Note: the PDK is modified. The flow below ran on IHP SG13G2 with a modified .lib file, in which the cells' delays, pin capacitances and power were randomly rescaled. The results are therefore not those of the original IHP SG13G2. The other PDK files (.lef, .gds, wire RC) are unchanged.

<file path="config.mk">
export PLATFORM = ihp-sg13g2
export DESIGN_NAME = fetch_redirect_ctrl
export DESIGN_NICKNAME = d
export VERILOG_FILES = /design/src/rtl/fetch_redirect_ctrl.sv
export SDC_FILE = /design/constraint.sdc
export NUM_CORES = 1
export LEC_CHECK = 0
export BUFFER_PORTS_ARGS = -buffer_cell sg13g2_buf_4
export CORE_MARGIN = 22
export CORE_UTILIZATION = 50
export DETAILED_ROUTE_END_ITERATION = 6
export LIB_FILES = /design/modified/sg13g2_stdcell_typ_1p20V_25C.lib
export PLACE_DENSITY = 0.82
export SYNTH_ARGS = -nofsm -noshare
export SYNTH_HDL_FRONTEND = slang
export SYNTH_SLANG_ARGS = --single-unit
export TNS_END_PERCENT = 1
</file>
<file path="constraint.sdc">
create_clock -name clk -period 3.3 [get_ports clk]
set_input_delay 0.495 -clock clk [delete_from_list [all_inputs] [get_ports clk]]
set_output_delay 0.495 -clock clk [all_outputs]
set_load 0.02 [all_outputs]
</file>
<file path="src/rtl/fetch_redirect_ctrl.sv">
// fetch_redirect_ctrl: arbitrates ROB/BRU/decode PC redirects into the fetcher,
// issues flush pulses and an epoch tag, and filters stale redirects during drain.
module fetch_redirect_ctrl #(
    parameter type T            = logic [31:0],
    parameter int  ROB_TAG_W    = 5,
    parameter int  EPOCH_W      = 3,
    parameter int  DRAIN_CYCLES = 2,
    parameter T    RESET_PC     = T'(0)
) (
    input  logic                 clk,
    input  logic                 reset,
    input  logic                 rob_flush_valid,
    input  T                     rob_flush_pc,
    input  logic                 bru_redirect_valid,
    input  T                     bru_redirect_pc,
    input  logic [ROB_TAG_W-1:0] bru_redirect_tag,
    input  logic [ROB_TAG_W-1:0] rob_head_tag,
    input  logic                 dec_redirect_valid,
    input  T                     dec_redirect_pc,
    output logic                 take_branch,
    output T                     branch_loc,
    output logic                 flush_frontend,
    output logic                 flush_backend,
    output logic [EPOCH_W-1:0]   epoch,
    output logic                 busy
);
    localparam int CW = $clog2(DRAIN_CYCLES + 1);

    typedef enum logic {IDLE, DRAIN} state_t;

    state_t               state, state_next;
    logic [CW-1:0]        cnt, cnt_next;
    logic [ROB_TAG_W-1:0] rec_tag, age_new, age_rec;
    logic                 rec_valid;
    logic                 acc_rob, acc_bru, acc_dec, accept;
    T                     win_pc;

    // Ages are relative to the ROB head so tag wrap-around orders correctly.
    always_comb begin
        age_new = bru_redirect_tag - rob_head_tag;
        age_rec = rec_tag - rob_head_tag;
        acc_rob = rob_flush_valid;
        acc_bru = !rob_flush_valid && bru_redirect_valid &&
                  (state == IDLE || (rec_valid && age_new < age_rec));
        acc_dec = state == IDLE && !rob_flush_valid && !bru_redirect_valid && dec_redirect_valid;
        accept  = acc_rob || acc_bru || acc_dec;
        win_pc  = acc_rob ? rob_flush_pc : acc_bru ? bru_redirect_pc : dec_redirect_pc;
    end

    always_ff @(posedge clk) begin
        if (reset) begin
            state <= IDLE;
            cnt   <= '0;
        end else begin
            state <= state_next;
            cnt   <= cnt_next;
        end
    end

    always_comb begin
        state_next = state;
        cnt_next   = cnt;
        if (accept) begin
            state_next = DRAIN;
            cnt_next   = CW'(DRAIN_CYCLES);
        end else if (state == DRAIN) begin
            cnt_next   = cnt - 1'b1;
            state_next = cnt == CW'(1) ? IDLE : DRAIN;
        end
    end

    always_comb busy = state == DRAIN;

    always_ff @(posedge clk) begin
        if (reset) begin
            take_branch    <= 1'b0;
            branch_loc     <= RESET_PC;
            flush_frontend <= 1'b0;
            flush_backend  <= 1'b0;
            epoch          <= '0;
            rec_tag        <= '0;
            rec_valid      <= 1'b0;
        end else begin
            take_branch    <= accept;
            flush_frontend <= accept;
            flush_backend  <= acc_rob;
            if (accept) begin
                branch_loc <= win_pc;
                epoch      <= epoch + 1'b1;
            end
            if (acc_rob) rec_valid <= 1'b0;
            if (acc_bru) begin
                rec_tag   <= bru_redirect_tag;
                rec_valid <= 1'b1;
            end
        end
    end
endmodule

</file>
<file path="ihp-sg13g2_excerpts/config.mk">
# Some lines of ihp-sg13g2/config.mk
# The design's config.mk overrides what is set with ?=.
export DONT_USE_CELLS += \
sg13g2_lgcp_1 \
sg13g2_sighold \
sg13g2_slgcp_1 \
sg13g2_dfrbp_2
export CORE_MARGIN ?= 17.5
export PLACE_DENSITY ?= 0.65
export MIN_ROUTING_LAYER    ?= Metal2
export MAX_ROUTING_LAYER    ?= Metal5
</file>
<file path="ihp-sg13g2_excerpts/tech.lef">
# Some lines of ihp-sg13g2/lef/sg13g2_tech.lef
LAYER Metal2
  TYPE ROUTING ;
  DIRECTION VERTICAL ;
  PITCH 0.48 ;
  WIDTH 0.20 ;
END Metal2
LAYER Metal3
  TYPE ROUTING ;
  DIRECTION HORIZONTAL ;
  PITCH 0.42 ;
  WIDTH 0.20 ;
END Metal3
LAYER Metal4
  TYPE ROUTING ;
  DIRECTION VERTICAL ;
  PITCH 0.48 ;
  WIDTH 0.20 ;
END Metal4
LAYER Metal5
  TYPE ROUTING ;
  DIRECTION HORIZONTAL ;
  PITCH 0.42 ;
  WIDTH 0.20 ;
END Metal5
# Some lines of ihp-sg13g2/lef/sg13g2_stdcell.lef
SITE CoreSite
  CLASS CORE ;
  SIZE 0.48 BY 3.78 ;
END CoreSite
</file>
<file path="ihp-sg13g2_excerpts/setRC.tcl">
# Some lines of ihp-sg13g2/setRC.tcl
# Resistance in kohm and capacitance in pF, per um of wire. Final timing uses extracted values instead.
set_layer_rc -layer Metal2 -resistance 2.53519E-03 -capacitance 1.69121E-04
set_layer_rc -layer Metal3 -resistance 1.54329E-03 -capacitance 1.82832E-04
set_layer_rc -layer Metal4 -resistance 6.31424E-04 -capacitance 1.66454E-04
set_layer_rc -layer Metal5 -resistance 6.84051E-04 -capacitance 8.57431E-05
set_wire_rc -signal -resistance 2.07259E-03 -capacitance 1.73072E-04
set_wire_rc -clock -resistance 2.48603E-03 -capacitance 1.44812E-04
</file>
<file path="ihp-sg13g2_excerpts/modified/cells.lib">
/* Modified .lib (not the original IHP SG13G2 values) */
/* Excerpt of the modified library that the flow read. It holds, for a selection of cell families,
   the type with the most instances after synthesis of the first run. It also covers part of the
   worst setup path after synthesis of the first run. Delay tables are given for some arcs of that
   path, cut to the rows and columns near its slews and loads. Of an arc's conditions, only those
   that set its delay on the path are kept. The other tables are samples, cut to their first index
   points. Other cells, attributes and tables are omitted. */
/* /design/modified/sg13g2_stdcell_typ_1p20V_25C.lib (modified) */
library (sg13g2_stdcell_typ_1p20V_25C) {
  delay_model : table_lookup;
  capacitive_load_unit (1,pf);
  leakage_power_unit : "1pW";
  time_unit : "1ns";
  voltage_unit : "1V";
  nom_voltage : 1.2;
  power_lut_template (POWER_7x7ds1) {
    variable_1 : input_transition_time;
    variable_2 : total_output_net_capacitance;
  }
  lu_table_template (TIMING_DELAY_7x7ds1) {
    variable_1 : input_net_transition;
    variable_2 : total_output_net_capacitance;
  }
  power_lut_template (passive_POWER_7x1ds1) {
    variable_1 : input_transition_time;
  }
  cell (sg13g2_a221oi_1) {
    area : 14.5152;
    cell_leakage_power : 168.906;
    pin (Y) {
      direction : "output";
      function : "!((A1*A2)+(B1*B2)+C1)";
      internal_power () {
        related_pin : "C1";
        rise_power (POWER_7x7ds1) {
          index_1 ("0.0186, 0.0966, 0.174");
          index_2 ("0.001, 0.0234, 0.039");
          values ( \
            "0.0032629, 0.00353647, 0.00353739", \
            "0.00313745, 0.00332724, 0.00335752", \
            "0.0032553, 0.00333157, 0.00330542" \
          );
        }
      }
    }
    pin (A1) {
      direction : "input";
      capacitance : 0.00269956;
    }
    pin (A2) {
      direction : "input";
      capacitance : 0.00273225;
    }
    pin (B1) {
      direction : "input";
      capacitance : 0.00266132;
    }
    pin (B2) {
      direction : "input";
      capacitance : 0.00274874;
    }
    pin (C1) {
      direction : "input";
      capacitance : 0.00259887;
    }
  }
  cell (sg13g2_a22oi_1) {
    area : 10.8486;
    pin (Y) {
      direction : "output";
      function : "!((A1*A2)+(B1*B2))";
      timing () {
        related_pin : "B2";
        timing_sense : negative_unate;
        timing_type : combinational;
        when : "(A1 * !A2)";
        cell_fall (TIMING_DELAY_7x7ds1) {
          index_1 ("0.0966, 0.174, 0.3294");
          index_2 ("0.001, 0.0234");
          values ( \
            "0.0742144, 0.21132", \
            "0.0919817, 0.256093", \
            "0.116041, 0.326186" \
          );
        }
      }
    }
    pin (A1) {
      direction : "input";
      capacitance : 0.00282429;
    }
    pin (A2) {
      direction : "input";
      capacitance : 0.00281708;
    }
    pin (B1) {
      direction : "input";
      capacitance : 0.00276446;
    }
    pin (B2) {
      direction : "input";
      capacitance : 0.002744;
    }
  }
  cell (sg13g2_and2_1) {
    area : 9.072;
    cell_leakage_power : 125.225;
    pin (X) {
      direction : "output";
      function : "(A*B)";
      timing () {
        related_pin : "A";
        timing_sense : positive_unate;
        timing_type : combinational;
        cell_rise (TIMING_DELAY_7x7ds1) {
          index_1 ("0.0186, 0.0966, 0.174");
          index_2 ("0.001, 0.0234, 0.039");
          values ( \
            "0.08022, 0.163449, 0.21633", \
            "0.11917, 0.203576, 0.256365", \
            "0.144729, 0.230136, 0.283198" \
          );
        }
      }
    }
    pin (A) {
      direction : "input";
      capacitance : 0.00221203;
    }
    pin (B) {
      direction : "input";
      capacitance : 0.00220642;
    }
  }
  cell (sg13g2_buf_1) {
    area : 7.2576;
    cell_leakage_power : 75.0156;
    pin (X) {
      direction : "output";
      function : "A";
    }
    pin (A) {
      direction : "input";
      capacitance : 0.00217285;
    }
  }
  cell (sg13g2_buf_8) {
    area : 23.5872;
    pin (X) {
      direction : "output";
      function : "A";
      timing () {
        related_pin : "A";
        timing_sense : positive_unate;
        timing_type : combinational;
        cell_fall (TIMING_DELAY_7x7ds1) {
          index_1 ("0.0186, 0.0966, 0.174");
          index_2 ("0.001, 0.1872");
          values ( \
            "0.0970828, 0.198019", \
            "0.154305, 0.257105", \
            "0.192403, 0.298535" \
          );
        }
      }
    }
    pin (A) {
      direction : "input";
      capacitance : 0.00822315;
    }
  }
  cell (sg13g2_dfrbpq_1) {
    area : 48.9888;
    cell_leakage_power : 372.677;
    pin (Q) {
      direction : "output";
      function : "IQ";
      timing () {
        related_pin : "CLK";
        timing_sense : non_unate;
        timing_type : rising_edge;
        cell_rise (TIMING_DELAY_7x7ds1) {
          index_1 ("0.0186, 0.0966");
          index_2 ("0.001, 0.0234, 0.039");
          values ( \
            "0.15006, 0.212694, 0.254277", \
            "0.186128, 0.249314, 0.291009" \
          );
        }
      }
    }
    pin (CLK) {
      direction : "input";
      capacitance : 0.00271429;
      internal_power () {
        rise_power (passive_POWER_7x1ds1) {
          index_1 ("0.0186, 0.0966, 0.174");
          values ( \
            "0.0112677, 0.0108737, 0.0109006" \
          );
        }
      }
    }
    pin (D) {
      direction : "input";
      capacitance : 0.00139123;
    }
    pin (RESET_B) {
      direction : "input";
      capacitance : 0.00498493;
    }
    ff (IQ,IQN) {
      clear : "RESET_B'";
      clocked_on : "CLK";
      next_state : "D";
    }
  }
  cell (sg13g2_inv_1) {
    area : 5.4432;
    cell_leakage_power : 48.5125;
    pin (Y) {
      direction : "output";
      function : "!(A)";
      timing () {
        related_pin : "A";
        timing_sense : negative_unate;
        timing_type : combinational;
        cell_rise (TIMING_DELAY_7x7ds1) {
          index_1 ("0.0186, 0.0966, 0.174");
          index_2 ("0.001, 0.0234, 0.039");
          values ( \
            "0.0201534, 0.083199, 0.125574", \
            "0.0390367, 0.124831, 0.168895", \
            "0.0484701, 0.157809, 0.207012" \
          );
        }
      }
    }
    pin (A) {
      direction : "input";
      capacitance : 0.00283878;
    }
  }
  cell (sg13g2_mux2_2) {
    area : 19.9584;
    cell_leakage_power : 395.894;
    pin (X) {
      direction : "output";
      function : "(!S*A0)+(S*A1)";
      timing () {
        related_pin : "A0";
        timing_sense : positive_unate;
        timing_type : combinational;
        cell_rise (TIMING_DELAY_7x7ds1) {
          index_1 ("0.0186, 0.0966, 0.174");
          index_2 ("0.001, 0.0468, 0.078");
          values ( \
            "0.126016, 0.234867, 0.296764", \
            "0.178765, 0.288242, 0.350036", \
            "0.217085, 0.328861, 0.390636" \
          );
        }
      }
    }
    pin (A0) {
      direction : "input";
      capacitance : 0.00274436;
    }
    pin (A1) {
      direction : "input";
      capacitance : 0.00284652;
    }
    pin (S) {
      direction : "input";
      capacitance : 0.00499176;
    }
  }
  cell (sg13g2_nand2_1) {
    area : 7.2576;
    cell_leakage_power : 55.247;
    pin (Y) {
      direction : "output";
      function : "!(A*B)";
      timing () {
        related_pin : "A";
        timing_sense : negative_unate;
        timing_type : combinational;
        cell_rise (TIMING_DELAY_7x7ds1) {
          index_1 ("0.0186, 0.0966");
          index_2 ("0.001, 0.0234");
          values ( \
            "0.020219, 0.0773057", \
            "0.038898, 0.115267" \
          );
        }
      }
    }
    pin (A) {
      direction : "input";
      capacitance : 0.00297251;
    }
    pin (B) {
      direction : "input";
      capacitance : 0.00306746;
    }
  }
  cell (sg13g2_nor2_2) {
    area : 10.8864;
    pin (Y) {
      direction : "output";
      function : "!(A+B)";
      timing () {
        related_pin : "A";
        timing_sense : negative_unate;
        timing_type : combinational;
        cell_rise (TIMING_DELAY_7x7ds1) {
          index_1 ("0.0186, 0.0966, 0.174, 0.3294");
          index_2 ("0.001, 0.0234, 0.039");
          values ( \
            "0.050819, 0.137002, 0.195512", \
            "0.0809192, 0.176598, 0.236136", \
            "0.0962216, 0.207342, 0.270352", \
            "0.114347, 0.256043, 0.328515" \
          );
        }
      }
    }
    pin (A) {
      direction : "input";
      capacitance : 0.00533905;
    }
    pin (B) {
      direction : "input";
      capacitance : 0.00515597;
    }
  }
  cell (sg13g2_nor2b_1) {
    area : 9.072;
    cell_leakage_power : 175.848;
    pin (Y) {
      direction : "output";
      function : "!(A+!B_N)";
      internal_power () {
        related_pin : "B_N";
        rise_power (POWER_7x7ds1) {
          index_1 ("0.0186, 0.0966");
          index_2 ("0.001, 0.0234");
          values ( \
            "0.00685437, 0.00711712", \
            "0.00669786, 0.00703418" \
          );
        }
      }
    }
    pin (A) {
      direction : "input";
      capacitance : 0.0026896;
    }
    pin (B_N) {
      direction : "input";
      capacitance : 0.00208466;
    }
  }
  cell (sg13g2_nor3_1) {
    area : 9.072;
    pin (Y) {
      direction : "output";
      function : "!(A+B+C)";
      timing () {
        related_pin : "B";
        timing_sense : negative_unate;
        timing_type : combinational;
        cell_rise (TIMING_DELAY_7x7ds1) {
          index_1 ("0.0186, 0.0966, 0.174");
          index_2 ("0.001, 0.0234");
          values ( \
            "0.0920142, 0.348513", \
            "0.124463, 0.385573", \
            "0.145026, 0.419422" \
          );
        }
      }
    }
    pin (A) {
      direction : "input";
      capacitance : 0.0027701;
    }
    pin (B) {
      direction : "input";
      capacitance : 0.00278048;
    }
    pin (C) {
      direction : "input";
      capacitance : 0.00266686;
    }
  }
  cell (sg13g2_o21ai_1) {
    area : 9.072;
    cell_leakage_power : 100.046;
    pin (Y) {
      direction : "output";
      function : "!((A1+A2)*B1)";
      timing () {
        related_pin : "A1";
        timing_sense : negative_unate;
        timing_type : combinational;
        cell_fall (TIMING_DELAY_7x7ds1) {
          index_1 ("0.0186, 0.0966, 0.174");
          index_2 ("0.001, 0.0234");
          values ( \
            "0.0597821, 0.182385", \
            "0.0944437, 0.227756", \
            "0.115953, 0.266124" \
          );
        }
      }
    }
    pin (A1) {
      direction : "input";
      capacitance : 0.00377614;
    }
    pin (A2) {
      direction : "input";
      capacitance : 0.00374147;
    }
    pin (B1) {
      direction : "input";
      capacitance : 0.00359479;
    }
  }
  cell (sg13g2_or3_1) {
    area : 12.7008;
    cell_leakage_power : 93.8807;
    pin (X) {
      direction : "output";
      function : "(A+B+C)";
      timing () {
        related_pin : "A";
        timing_sense : positive_unate;
        timing_type : combinational;
        cell_rise (TIMING_DELAY_7x7ds1) {
          index_1 ("0.0186, 0.0966");
          index_2 ("0.001, 0.0234, 0.039");
          values ( \
            "0.0890878, 0.182432, 0.242752", \
            "0.14551, 0.239398, 0.299663" \
          );
        }
      }
    }
    pin (A) {
      direction : "input";
      capacitance : 0.00249046;
    }
    pin (B) {
      direction : "input";
      capacitance : 0.00242652;
    }
    pin (C) {
      direction : "input";
      capacitance : 0.00230696;
    }
  }
  cell (sg13g2_tiehi) {
    area : 7.2576;
    cell_leakage_power : 72.002;
    pin (L_HI) {
      direction : "output";
      function : "1";
    }
  }
  cell (sg13g2_xnor2_1) {
    area : 14.5152;
    cell_leakage_power : 262.935;
    pin (Y) {
      direction : "output";
      function : "!(A^B)";
      timing () {
        related_pin : "B";
        timing_sense : positive_unate;
        timing_type : combinational;
        when : "A";
        cell_fall (TIMING_DELAY_7x7ds1) {
          index_1 ("0.0966, 0.174");
          index_2 ("0.001, 0.0234, 0.039");
          values ( \
            "0.163214, 0.310265, 0.410497", \
            "0.195854, 0.344722, 0.444919" \
          );
        }
      }
    }
    pin (A) {
      direction : "input";
      capacitance : 0.00708346;
    }
    pin (B) {
      direction : "input";
      capacitance : 0.00641127;
    }
  }
}
</file>
(results with the modified .lib)
### Word level (Yosys, flattened, before mapping)

Cells that the tools add are included.

* bits in registers: 46
* output and inout bits: 39

* $add $sub $neg: 4
* magnitude comparators: 1
* eq/ne operators: 1
* multiplexer cells: 9
* bitwise logic cells: 1
* reduce and logical (&&, ||, !) cells: 14

Operators with widths (count)
* 32-bit 2-to-1 mux: 2
* 5-bit subtractor: 2
* 1-bit logical AND: 6
* 5-bit < comparator: 1
* 1-bit 2-to-1 mux: 5
* 2-bit 2-to-1 mux: 2
* 2-bit nonzero test: 2
* 3-bit by 1-bit adder with 3-bit output, second input constant: 1
* 1-bit logical OR: 3
* 2-bit by 1-bit == test with 1-bit output, second input constant: 1
* 1-bit logical NOT: 2
* 2-bit OR reduction: 1
* 2-bit by 1-bit subtractor with 2-bit output, second input constant: 1
* 1-bit NOT: 1

### Logic depth before layout (Yosys ltp)

Gate-level depths: netlist of the first run.

* depth in word-level cells: 8
* depth in mapped cells: 13
* gate-level depth less buffers: 11

### Worst setup path before layout of the first run

Ideal clock, no wire load.

* path kind: input -> register
* start point: input bru_redirect_tag[1]
* end point: register branch_loc[12] (netlist name)
* arrival time: 2371 ps
* data required time: 3186 ps
* path slack: 815 ps
* cell stages on the path: 13
* path buffers: 3
* path through: buf_8 -> nor2b_1 -> a221oi_1 -> a22oi_1 -> xnor2_1 -> nor2_2 -> o21ai_1 -> nor3_1 -> nor2b_2 -> buf_8 -> buf_16 -> a221oi_1 -> a21o_1

* longest elaborated chain between the ends: 7
* elaborated cells on any way between the ends: 9
* those cells by class: add/sub: 1; order compare: 1; mux: 2; reduce/logical: 5

RTL lines
* from (decl): line 16 `input logic [ROB_TAG_W-1:0] bru_redirect_tag,`
* 5-bit subtractor *: line 40 `age_new = bru_redirect_tag - rob_head_tag;`
* 5-bit < comparator *: line 44 `(state == IDLE || (rec_valid && age_new < age_rec));`
* 1-bit logical AND *: line 44
* 1-bit logical OR *: line 44
* 1-bit logical AND *: line 43 `acc_bru = !rob_flush_valid && bru_redirect_valid &&`
* 32-bit 2-to-1 mux or 1-bit logical OR (tied branches) (2 in a row): line 47, 46
* to (signal assigned): line 88 `branch_loc <= win_pc;`
* to (decl): line 21 `output T branch_loc,`

Mark *: on every way between the ends. The rest lies on a longest branch, timed or not.
A chain may end at the register's enable or synchronous reset.

### Final worst setup path of the first run

* start point: input bru_redirect_tag[1]
* end point: register branch_loc[25] (netlist name)

Same word-level chain as after synthesis.

### The excerpt's cells in the synthesized netlist of the first run

Cells by type
* dfrbpq_1: count 46, total area 2253.5 µm²
* nor2b_1: count 40, total area 362.9 µm²
* a221oi_1: count 34, total area 493.5 µm²
* inv_1: count 31, total area 168.7 µm²
* o21ai_1: count 28, total area 254.0 µm²
* and2_1: count 25, total area 226.8 µm²
* nand2_1: count 23, total area 166.9 µm²
* buf_1: count 15, total area 108.9 µm²
* a22oi_1: count 13, total area 141.0 µm²
* buf_8: count 8, total area 188.7 µm²
* xnor2_1: count 8, total area 116.1 µm²
* mux2_2: count 6, total area 119.8 µm²
* nor3_1: count 4, total area 36.3 µm²
* or3_1: count 3, total area 38.1 µm²
* nor2_2: count 1, total area 10.9 µm²
* tiehi: count 1, total area 7.3 µm²
* other types (18): count 93, total area 1050.5 µm²
* total: count 379, total area 5743.9 µm²

### Worst setup path after synthesis of the first run, arc by arc

Ideal clock, no wire load.

* path kind: input -> register
* input arrival: 0.4950 ns

Arc by arc
* buf_8: arc A to X, edge in and out fall to fall, input slew 0.0000 ns, fanout 8, load capacitance 0.0275 pF, cell delay 0.0977 ns, arrival at the output 0.5927 ns
* nor2b_1: arc B_N to Y, edge in and out fall to fall, input slew 0.0389 ns, fanout 2, load capacitance 0.0055 pF, cell delay 0.1012 ns, arrival at the output 0.6940 ns
* a221oi_1: arc B2 to Y, edge in and out fall to rise, input slew 0.0408 ns, fanout 1, load capacitance 0.0028 pF, cell delay 0.1632 ns, arrival at the output 0.8572 ns
* a22oi_1: arc B2 to Y, edge in and out rise to fall, input slew 0.1311 ns, fanout 1, load capacitance 0.0064 pF, cell delay 0.1180 ns, arrival at the output 0.9752 ns
* xnor2_1: arc B to Y, edge in and out fall to fall, input slew 0.1026 ns, fanout 2, load capacitance 0.0084 pF, cell delay 0.2142 ns, arrival at the output 1.1894 ns
* nor2_2: arc A to Y, edge in and out fall to rise, input slew 0.1232 ns, fanout 2, load capacitance 0.0091 pF, cell delay 0.1228 ns, arrival at the output 1.3121 ns
* o21ai_1: arc A1 to Y, edge in and out rise to fall, input slew 0.0929 ns, fanout 2, load capacitance 0.0052 pF, cell delay 0.1175 ns, arrival at the output 1.4296 ns
* nor3_1: arc B to Y, edge in and out fall to rise, input slew 0.0735 ns, fanout 3, load capacitance 0.0098 pF, cell delay 0.2166 ns, arrival at the output 1.6462 ns
* nor2b_2: arc A to Y, edge in and out rise to fall, input slew 0.2095 ns, fanout 1, load capacitance 0.0081 pF, cell delay 0.0907 ns, arrival at the output 1.7369 ns
* buf_8: arc A to X, edge in and out fall to fall, input slew 0.0665 ns, fanout 9, load capacitance 0.0623 pF, cell delay 0.1658 ns, arrival at the output 1.9028 ns
* buf_16: arc A to X, edge in and out fall to fall, input slew 0.0614 ns, fanout 10, load capacitance 0.0269 pF, cell delay 0.1357 ns, arrival at the output 2.0384 ns
* a221oi_1: arc A2 to Y, edge in and out fall to rise, input slew 0.0346 ns, fanout 1, load capacitance 0.0026 pF, cell delay 0.1724 ns, arrival at the output 2.2109 ns
* a21o_1: arc A2 to X, edge in and out rise to rise, input slew 0.1281 ns, fanout 1, load capacitance 0.0014 pF, cell delay 0.1600 ns, arrival at the output 2.3708 ns

* arrival time: 2.3708 ns
* data required time: 3.1859 ns
* path slack: 0.8151 ns

(results with the modified .lib)
==> results of run 1 <==
[flip-flops by register name, summed over array words and instances (netlist names)]
register        cells
branch_loc         32
busy                1
cnt                 2
epoch               3
flush_backend       1
flush_frontend      1
rec_tag             5
rec_valid           1
[synth_stat cells (2+ instances only)]
cell type	number
sg13g2_dfrbpq_1	46
sg13g2_nor2b_1	40
sg13g2_a221oi_1	34
sg13g2_inv_1	31
sg13g2_nor2_1	30
sg13g2_o21ai_1	28
sg13g2_and2_1	25
sg13g2_nand2_1	23
sg13g2_a21o_1	22
sg13g2_buf_1	15
sg13g2_a22oi_1	13
sg13g2_a21oi_1	8
sg13g2_buf_8	8
sg13g2_xnor2_1	8
sg13g2_nand2b_1	7
sg13g2_mux2_2	6
sg13g2_xor2_1	5
sg13g2_nor3_1	4
sg13g2_a21oi_2	3
sg13g2_or2_1	3
sg13g2_or3_1	3
sg13g2_buf_16	2
sg13g2_nand3_1	2
sg13g2_nand4_1	2
sg13g2_nor2b_2	2
[power by group through the flow]
stage                     Sequential (mW)  Combinational (mW)  Clock [mW]
final                               0.840               0.373       0.254
after global routing                0.842               0.400       0.277
after CTS                           0.840               0.374       0.258
after detailed placement            0.855               0.373           0
after global placement              0.853               0.367           0
after floorplan                     0.873               0.172           0
[per-stage QoR]
step	total power, mW	instance area [sq um]	worst slack (ns)	util, %
6_report	1.47	8220	0.627	72.5
5_1_grt	1.52	8220	0.418	72.5
4_1_cts	1.47	8220	0.676	72.5
3_5_place_dp	1.23	8080	0.290	71.3
3_3_place_gp	1.22	8080	0.380	71.3
2_1_floorplan	1.04	6070	0.815	-
[layer usage]
metal	wire length (microns)	track usage, %	vias to the layer above
Metal1	-	-	1722
Metal2	7760	22.1	1427
Metal3	6630	14.2	56
Metal4	283	0.125	0
Metal5	0	0	-
[path summary, 6_finish.rpt]
path | startpoint | to | slack, ns
min reg2reg | branch_loc[31] | branch_loc[31] | 0.30
max reg2reg | rec_tag[1] | branch_loc[25] | 0.67
max | bru_redirect_tag[1] | branch_loc[25] | 0.63
min | branch_loc[31] | branch_loc[31] | 0.30
[kinds of logic (layout without fill, tap and decap cells)]
| group | after synthesis | count (layout) | share of synthesized area [%] |
|---|---|---|---|
| XOR/XNOR | 13 | 13 | 3.29 |
| flip-flops | 46 | 46 | 39.2 |
| multiplexers | 8 | 8 | 3.06 |
| AO/OA/AOI/OAI | 108 | 108 | 22.4 |
| AND/OR/NAND/NOR | 145 | 145 | 21.9 |
| other | 1 | 46 | 0.126 |
| buffers and inverters | 58 | 225 | 10.0 |
[cell type report]
cell class                      count  area (sq um)
Clock buffer                        9           131
Clock inverter                      2          10.9
Fill cell                         535          3110
Inverter                           32           180
Multi-Input combinational cell    274          2910
Sequential cell                    46          2250
Tie cell                           46           334
Timing Repair Buffer              182          2400
[worst min-delay path: stages (launching register included)]
cell             delay (ns)
sg13g2_dfrbpq_1        0.19
sg13g2_nand2_1         0.03
sg13g2_o21ai_1         0.05
==> flow_summary.toml, run 1 <==
[power]
p_per_area_nw_per_um2 = 179
leakagePower_nw = 268
switching_power_mw = 0.279
p_int_mw = 1.19
clkPwrFrac_pct = 17.3
irDropWorstVdd_v = 0.00183
switching_share_pct = 19.0
p_seq_share_pct = 57.3
comb_power_share_pct = 25.4

[grt]
pin_count_of_the_biggest_net_entering_global_routing = 9
grt_usage_pct = 8.89
grt_overflow_total = 0
grt_antenna_before_repair = 0
grt_pass1_vias = 3412
grt_pass1_wl_mm = 22.2

[synthesis]
synthesis.area_sq_um = 5740
syn_area_per_cell_sq_um = 15.2
ys_warn_count = 1
syn-instance-count = 379
postSynthRegisterBits = 46
yosys.cell_types.count = 34
synth.largest_area_cell = "sg13g2_dfrbpq_1"
synth.top_cell.area_share_pct = 39.2
yosysSeqAreaShare_pct = 39.2
synth_flop_cell = "sg13g2_dfrbpq_1"
synth.area.top_cells = "sg13g2_dfrbpq_1 39%, sg13g2_a221oi_1 8.6%, sg13g2_nor2b_1 6.3%"

[timing]
tns_ns = 0
worst_slew_margin_rel_pct = 89.3
finalHoldWorstSlack_ns = 0.295
finalCritPeriodShare_pct = 81.0
final-hold-violation-count = 0
slew_violations = 0
final.min_clock_period_ns = 2.67
setup_repair_after_global_routing_missed_its_margin = "false"
fin_worst_skew_ns = 0.00607
drv_fanout = 0
fmax_mhz = 374
setup_viol = 0
worstMarginPinSlew_ns = 0.267

[worst_hold_path]
hold_class = "reg -> reg"
min_delay_path_depth = 2

[placed_design]
dp_cells = 580
dp.final_hpwl_mm = 12.8
port-buffer-count = 149
globalplace.congestion = 0.593

[worst_setup_path]
critical_path_depth = 12
critical-path-top-delay-family = "compound AO/OA/AOI/OAI gates"
cp.required_ns = 3.58
critPathKind = "in -> reg"
cp_cell_sequence = "buf_4 -> nor2b_1 -> a21oi_1 -> xor2_1 -> nand4_1 -> a22oi_1 -> nor3_2 -> nor3_1 -> nor2b_2 -> buf_1 -> a221oi_1 -> a21o_1"
critPathMaxStageDelay_ns = 0.31
worstSetupStartpointType = "input pin"
critical_path.slowest_cell = "sg13g2_a221oi_1"
worstPathBufferInverterCount = 2
cp_max_fo = 8
cp_data_arrival_time_ns = 2.95
worst_r2r_path_depth = 11
worst_setup_path_end_kind = "flip-flop"

[floorplanning]
die-height_microns = 151
floorplan.io_pins = 150
die-area_sq_um = 22900
chipWidth_microns = 151
floorplan.initialDensity_pct = 50.7
std_cell_rows = 28
tap_cell_count = 0
total_core_area_sq_um = 11300

[routing]
drt-total-wl_mm = 14.7
vias_after_detailed_routing = 3205
drc = 0
detail_route.wl_per_cell_microns = 24.8
final_antenna_net_count = 0
detail_route.first_pass.iterations = 4
avgViaCountPerCell = 5.42
drt-initial-drc-count = 193

[run_status]
run_status = "finished clean"

[clocking]
cts_tree = "done"
cts.sinks = 46
cts_hold_buf = 0
cts_setup_buffers = 0
post_cts_resized = 0
insertion_delay_ns = 0.38
clock_pin_slew_on_the_worst_setup_and_hold_paths_ns = 0.07
clockBufferDepth = 2
cts_htree_levels = 3
number_of_clock_buffers_inserted_by_tritoncts = 9
clk_root_buffer_cell = "sg13g2_buf_4"

[cells_and_area]
drive_gt1_share_pct = 29.6
finish.net_count = 702
layout.cells.non_filler = 591
syn2layout_area_growth_pct = 43.1
mostFrequentLayoutCells = "158 x sg13g2_buf_4, 46 x sg13g2_dfrbpq_1, 46 x sg13g2_tiehi, 40 x sg13g2_nor2b_1, 34 x sg13g2_a221oi_1"
leading_cell_type_in_the_layout_fill_and_taps_excluded = "sg13g2_buf_4"
antenna-diode-count = 0

[run]
drv.max_cap_violation_count = 0
Power figures use the tool's default switching activity.
==> inputs of run 2 (changes only) <==
Settings changed: CORE_UTILIZATION 50 to 45, PLACE_DENSITY 0.82 to 0.78.
Clock period 3.3 ns to 2.4 ns, I/O delays scaled along.
(results with the modified .lib)
==> run 2 against run 1 <==
Against the previous run:
- the run now ends with negative setup slack unresolved
- sequential share of layout area decreased by 1.4 points
- final cell count increased by 5.9%
- critical path type is now reg -> reg
- die area increased by 7.8%
- count of clock-buffer cells in the layout unchanged
- sequential power increased by 37%
- clock power increased by 39%
- non-clock buffer count increased by 35
==> flow_summary.toml, run 2 (synthesized netlist as in run 1, its figures left out) <==
[run_status]
run_status = "finished with violations"
violations = "negative setup slack"

[cells_and_area]
syn2layout_area_growth_pct = 51.1
area_occupied_by_multi_input_gates_sq_um = 2920
leading_cell_type_in_the_layout_fill_and_taps_excluded = "sg13g2_buf_4"
register_with_the_highest_flop_count = "branch_loc"
reg_top3 = "branch_loc x32, rec_tag x5, epoch x3"
mostFrequentLayoutCells = "159 x sg13g2_buf_4, 46 x sg13g2_tiehi, 46 x sg13g2_buf_1, 45 x sg13g2_dfrbpq_1, 38 x sg13g2_nor2b_1"
largest_register_ff_count = 32
regArea_sq_um = 2260
postLayoutCoreUtil_pct = 70.2
finish.net_count = 737
drive_gt1_share_pct = 31.9
final.fill_count = 597
antenna-diode-count = 0

[routing]
drt-total-wl_mm = 15.7
drt-initial-drc-count = 257
dr_wl_metal4_microns = 449
detail_route.wl_per_cell_microns = 25.1
routed_metal3_length_mm = 7.36
final_antenna_net_count = 0
route.layer.metal2.wl_mm = 7.89
vias_after_detailed_routing = 3402
detail_route.first_pass.iterations = 4
drc = 0
avgViaCountPerCell = 5.43

[placed_design]
port-buffer-count = 149
globalplace.congestion = 0.617
dp.final_hpwl_mm = 13.4

[power]
irDropWorstVdd_v = 0.00241
switching_share_pct = 19.2
p_seq_share_pct = 55.6
clkPwrFrac_pct = 17.0
switching_power_mw = 0.398
p_int_mw = 1.68
p_per_area_nw_per_um2 = 239
leakagePower_nw = 318
comb_power_share_pct = 27.4

[floorplanning]
chipWidth_microns = 157
floorplan.io_pins = 150
std_cell_rows = 29
floorplan.initialDensity_pct = 46.5
tap_cell_count = 0
die-area_sq_um = 24600
total_core_area_sq_um = 12400
die-height_microns = 157

[grt]
grt_pass1_wl_mm = 23.9
grt_antenna_before_repair = 0
grt_pass1_vias = 3563
grt_usage_pct = 8.75
pin_count_of_the_biggest_net_entering_global_routing = 9
grt_overflow_total = 0

[clocking]
number_of_clock_buffers_inserted_by_tritoncts = 9
cts_tree = "done"
cts_htree_levels = 3
cts.sinks = 46
clock_pin_slew_on_the_worst_setup_and_hold_paths_ns = 0.07
clk_root_buffer_cell = "sg13g2_buf_4"
clockBufferDepth = 2
insertion_delay_ns = 0.38

[timing]
finalCritPeriodShare_pct = 103
fmax_mhz = 405
worst_slew_margin_rel_pct = 89.1
setup_viol = 23
slew_violations = 0
worst_slack_ns = -0.0711
drv_fanout = 0
worstMarginPinSlew_ns = 0.273
setup_repair_after_global_routing_missed_its_margin = "true"
final-hold-violation-count = 0
fin_worst_skew_ns = 0.00302
finalHoldWorstSlack_ns = 0.296
final.min_clock_period_ns = 2.47

[worst_setup_path]
cp_max_fo = 8
worstSetupStartpointType = "flip-flop"
worst_setup_path_end_kind = "flip-flop"
cp.required_ns = 2.67
cp_data_arrival_time_ns = 2.74
critPathKind = "reg -> reg"

[run]
drv.max_cap_violation_count = 0

[worst_hold_path]
hold_class = "reg -> reg"
[run 2: power by group through the flow]
stage	combinational, mW	clock [mW]	sequential [mW]
after floorplan	0.236	0	1.20
after CTS	0.562	0.367	1.15
after global placement	0.534	0	1.17
after global routing	0.608	0.396	1.15
final	0.568	0.353	1.15
after detailed placement	0.544	0	1.17
[run 2: metal layers]
| layer | vias up | GRT usage [%] | share of wire, % |
|---|---|---|---|
| Metal1 | 1799 | - | - |
| Metal4 | 0 | 0 | 2.9 |
| Metal3 | 87 | 14.7 | 47 |
| Metal2 | 1516 | 21.1 | 50 |
| Metal5 | - | 0 | 0 |
[run 2: final cells by class]
class	instances	area share, %
sequential	46	26.0
clock buffer	9	1.51
inverter	32	2.07
multi-input combinational	274	33.7
timing repair buffer	217	32.8
clock inverter	2	0.125
tie	46	3.85
[run 2: worst paths after layout]
check        depth (start not counted)           start  slack [ns]              to
min reg2reg                          2  branch_loc[15]        0.30  branch_loc[15]
min                                  2  branch_loc[15]        0.30  branch_loc[15]
max                                 13      rec_tag[1]       -0.07  branch_loc[22]
max reg2reg                         13      rec_tag[1]       -0.07  branch_loc[22]
[run 2: critical path, stage by stage, from the launching register on]
cell             delay, ns
sg13g2_dfrbpq_2       0.21
sg13g2_nor2b_2        0.15
sg13g2_a21oi_2        0.06
sg13g2_buf_1          0.13
sg13g2_o21ai_1        0.17
sg13g2_xnor2_1        0.29
sg13g2_nand3_1        0.12
sg13g2_o21ai_1        0.19
sg13g2_nor3_2         0.12
sg13g2_buf_1          0.15
sg13g2_nand2b_2       0.18
sg13g2_buf_8          0.19
sg13g2_a221oi_1       0.21
sg13g2_a21o_1         0.19
[run 2: timing repair]
action | CTS | global route
gates cloned | 0 | 0
gates resized for setup | 12 | 7
hold buffers | 0 | 0
setup buffers | 6 | 0
pin swaps | 41 | 9
setup endpoints to repair | 36 | 41
[run 2: through the flow]
step | instance area (sq um) | total power [mW] | instances | worst slack [ns] | TNS (ns)
floorplan | 6070 | 1.44 | 424 | 0.0501 | 0
detailed placement | 8370 | 1.72 | 609 | -0.382 | -12.56
CTS | 8640 | 2.08 | 626 | -0.0495 | -0.297
global placement | 8370 | 1.71 | 609 | -0.271 | -8.10
global route | 8680 | 2.16 | 626 | -0.236 | -6.48
finish | 8680 | 2.07 | 626 | -0.0711 | -0.362
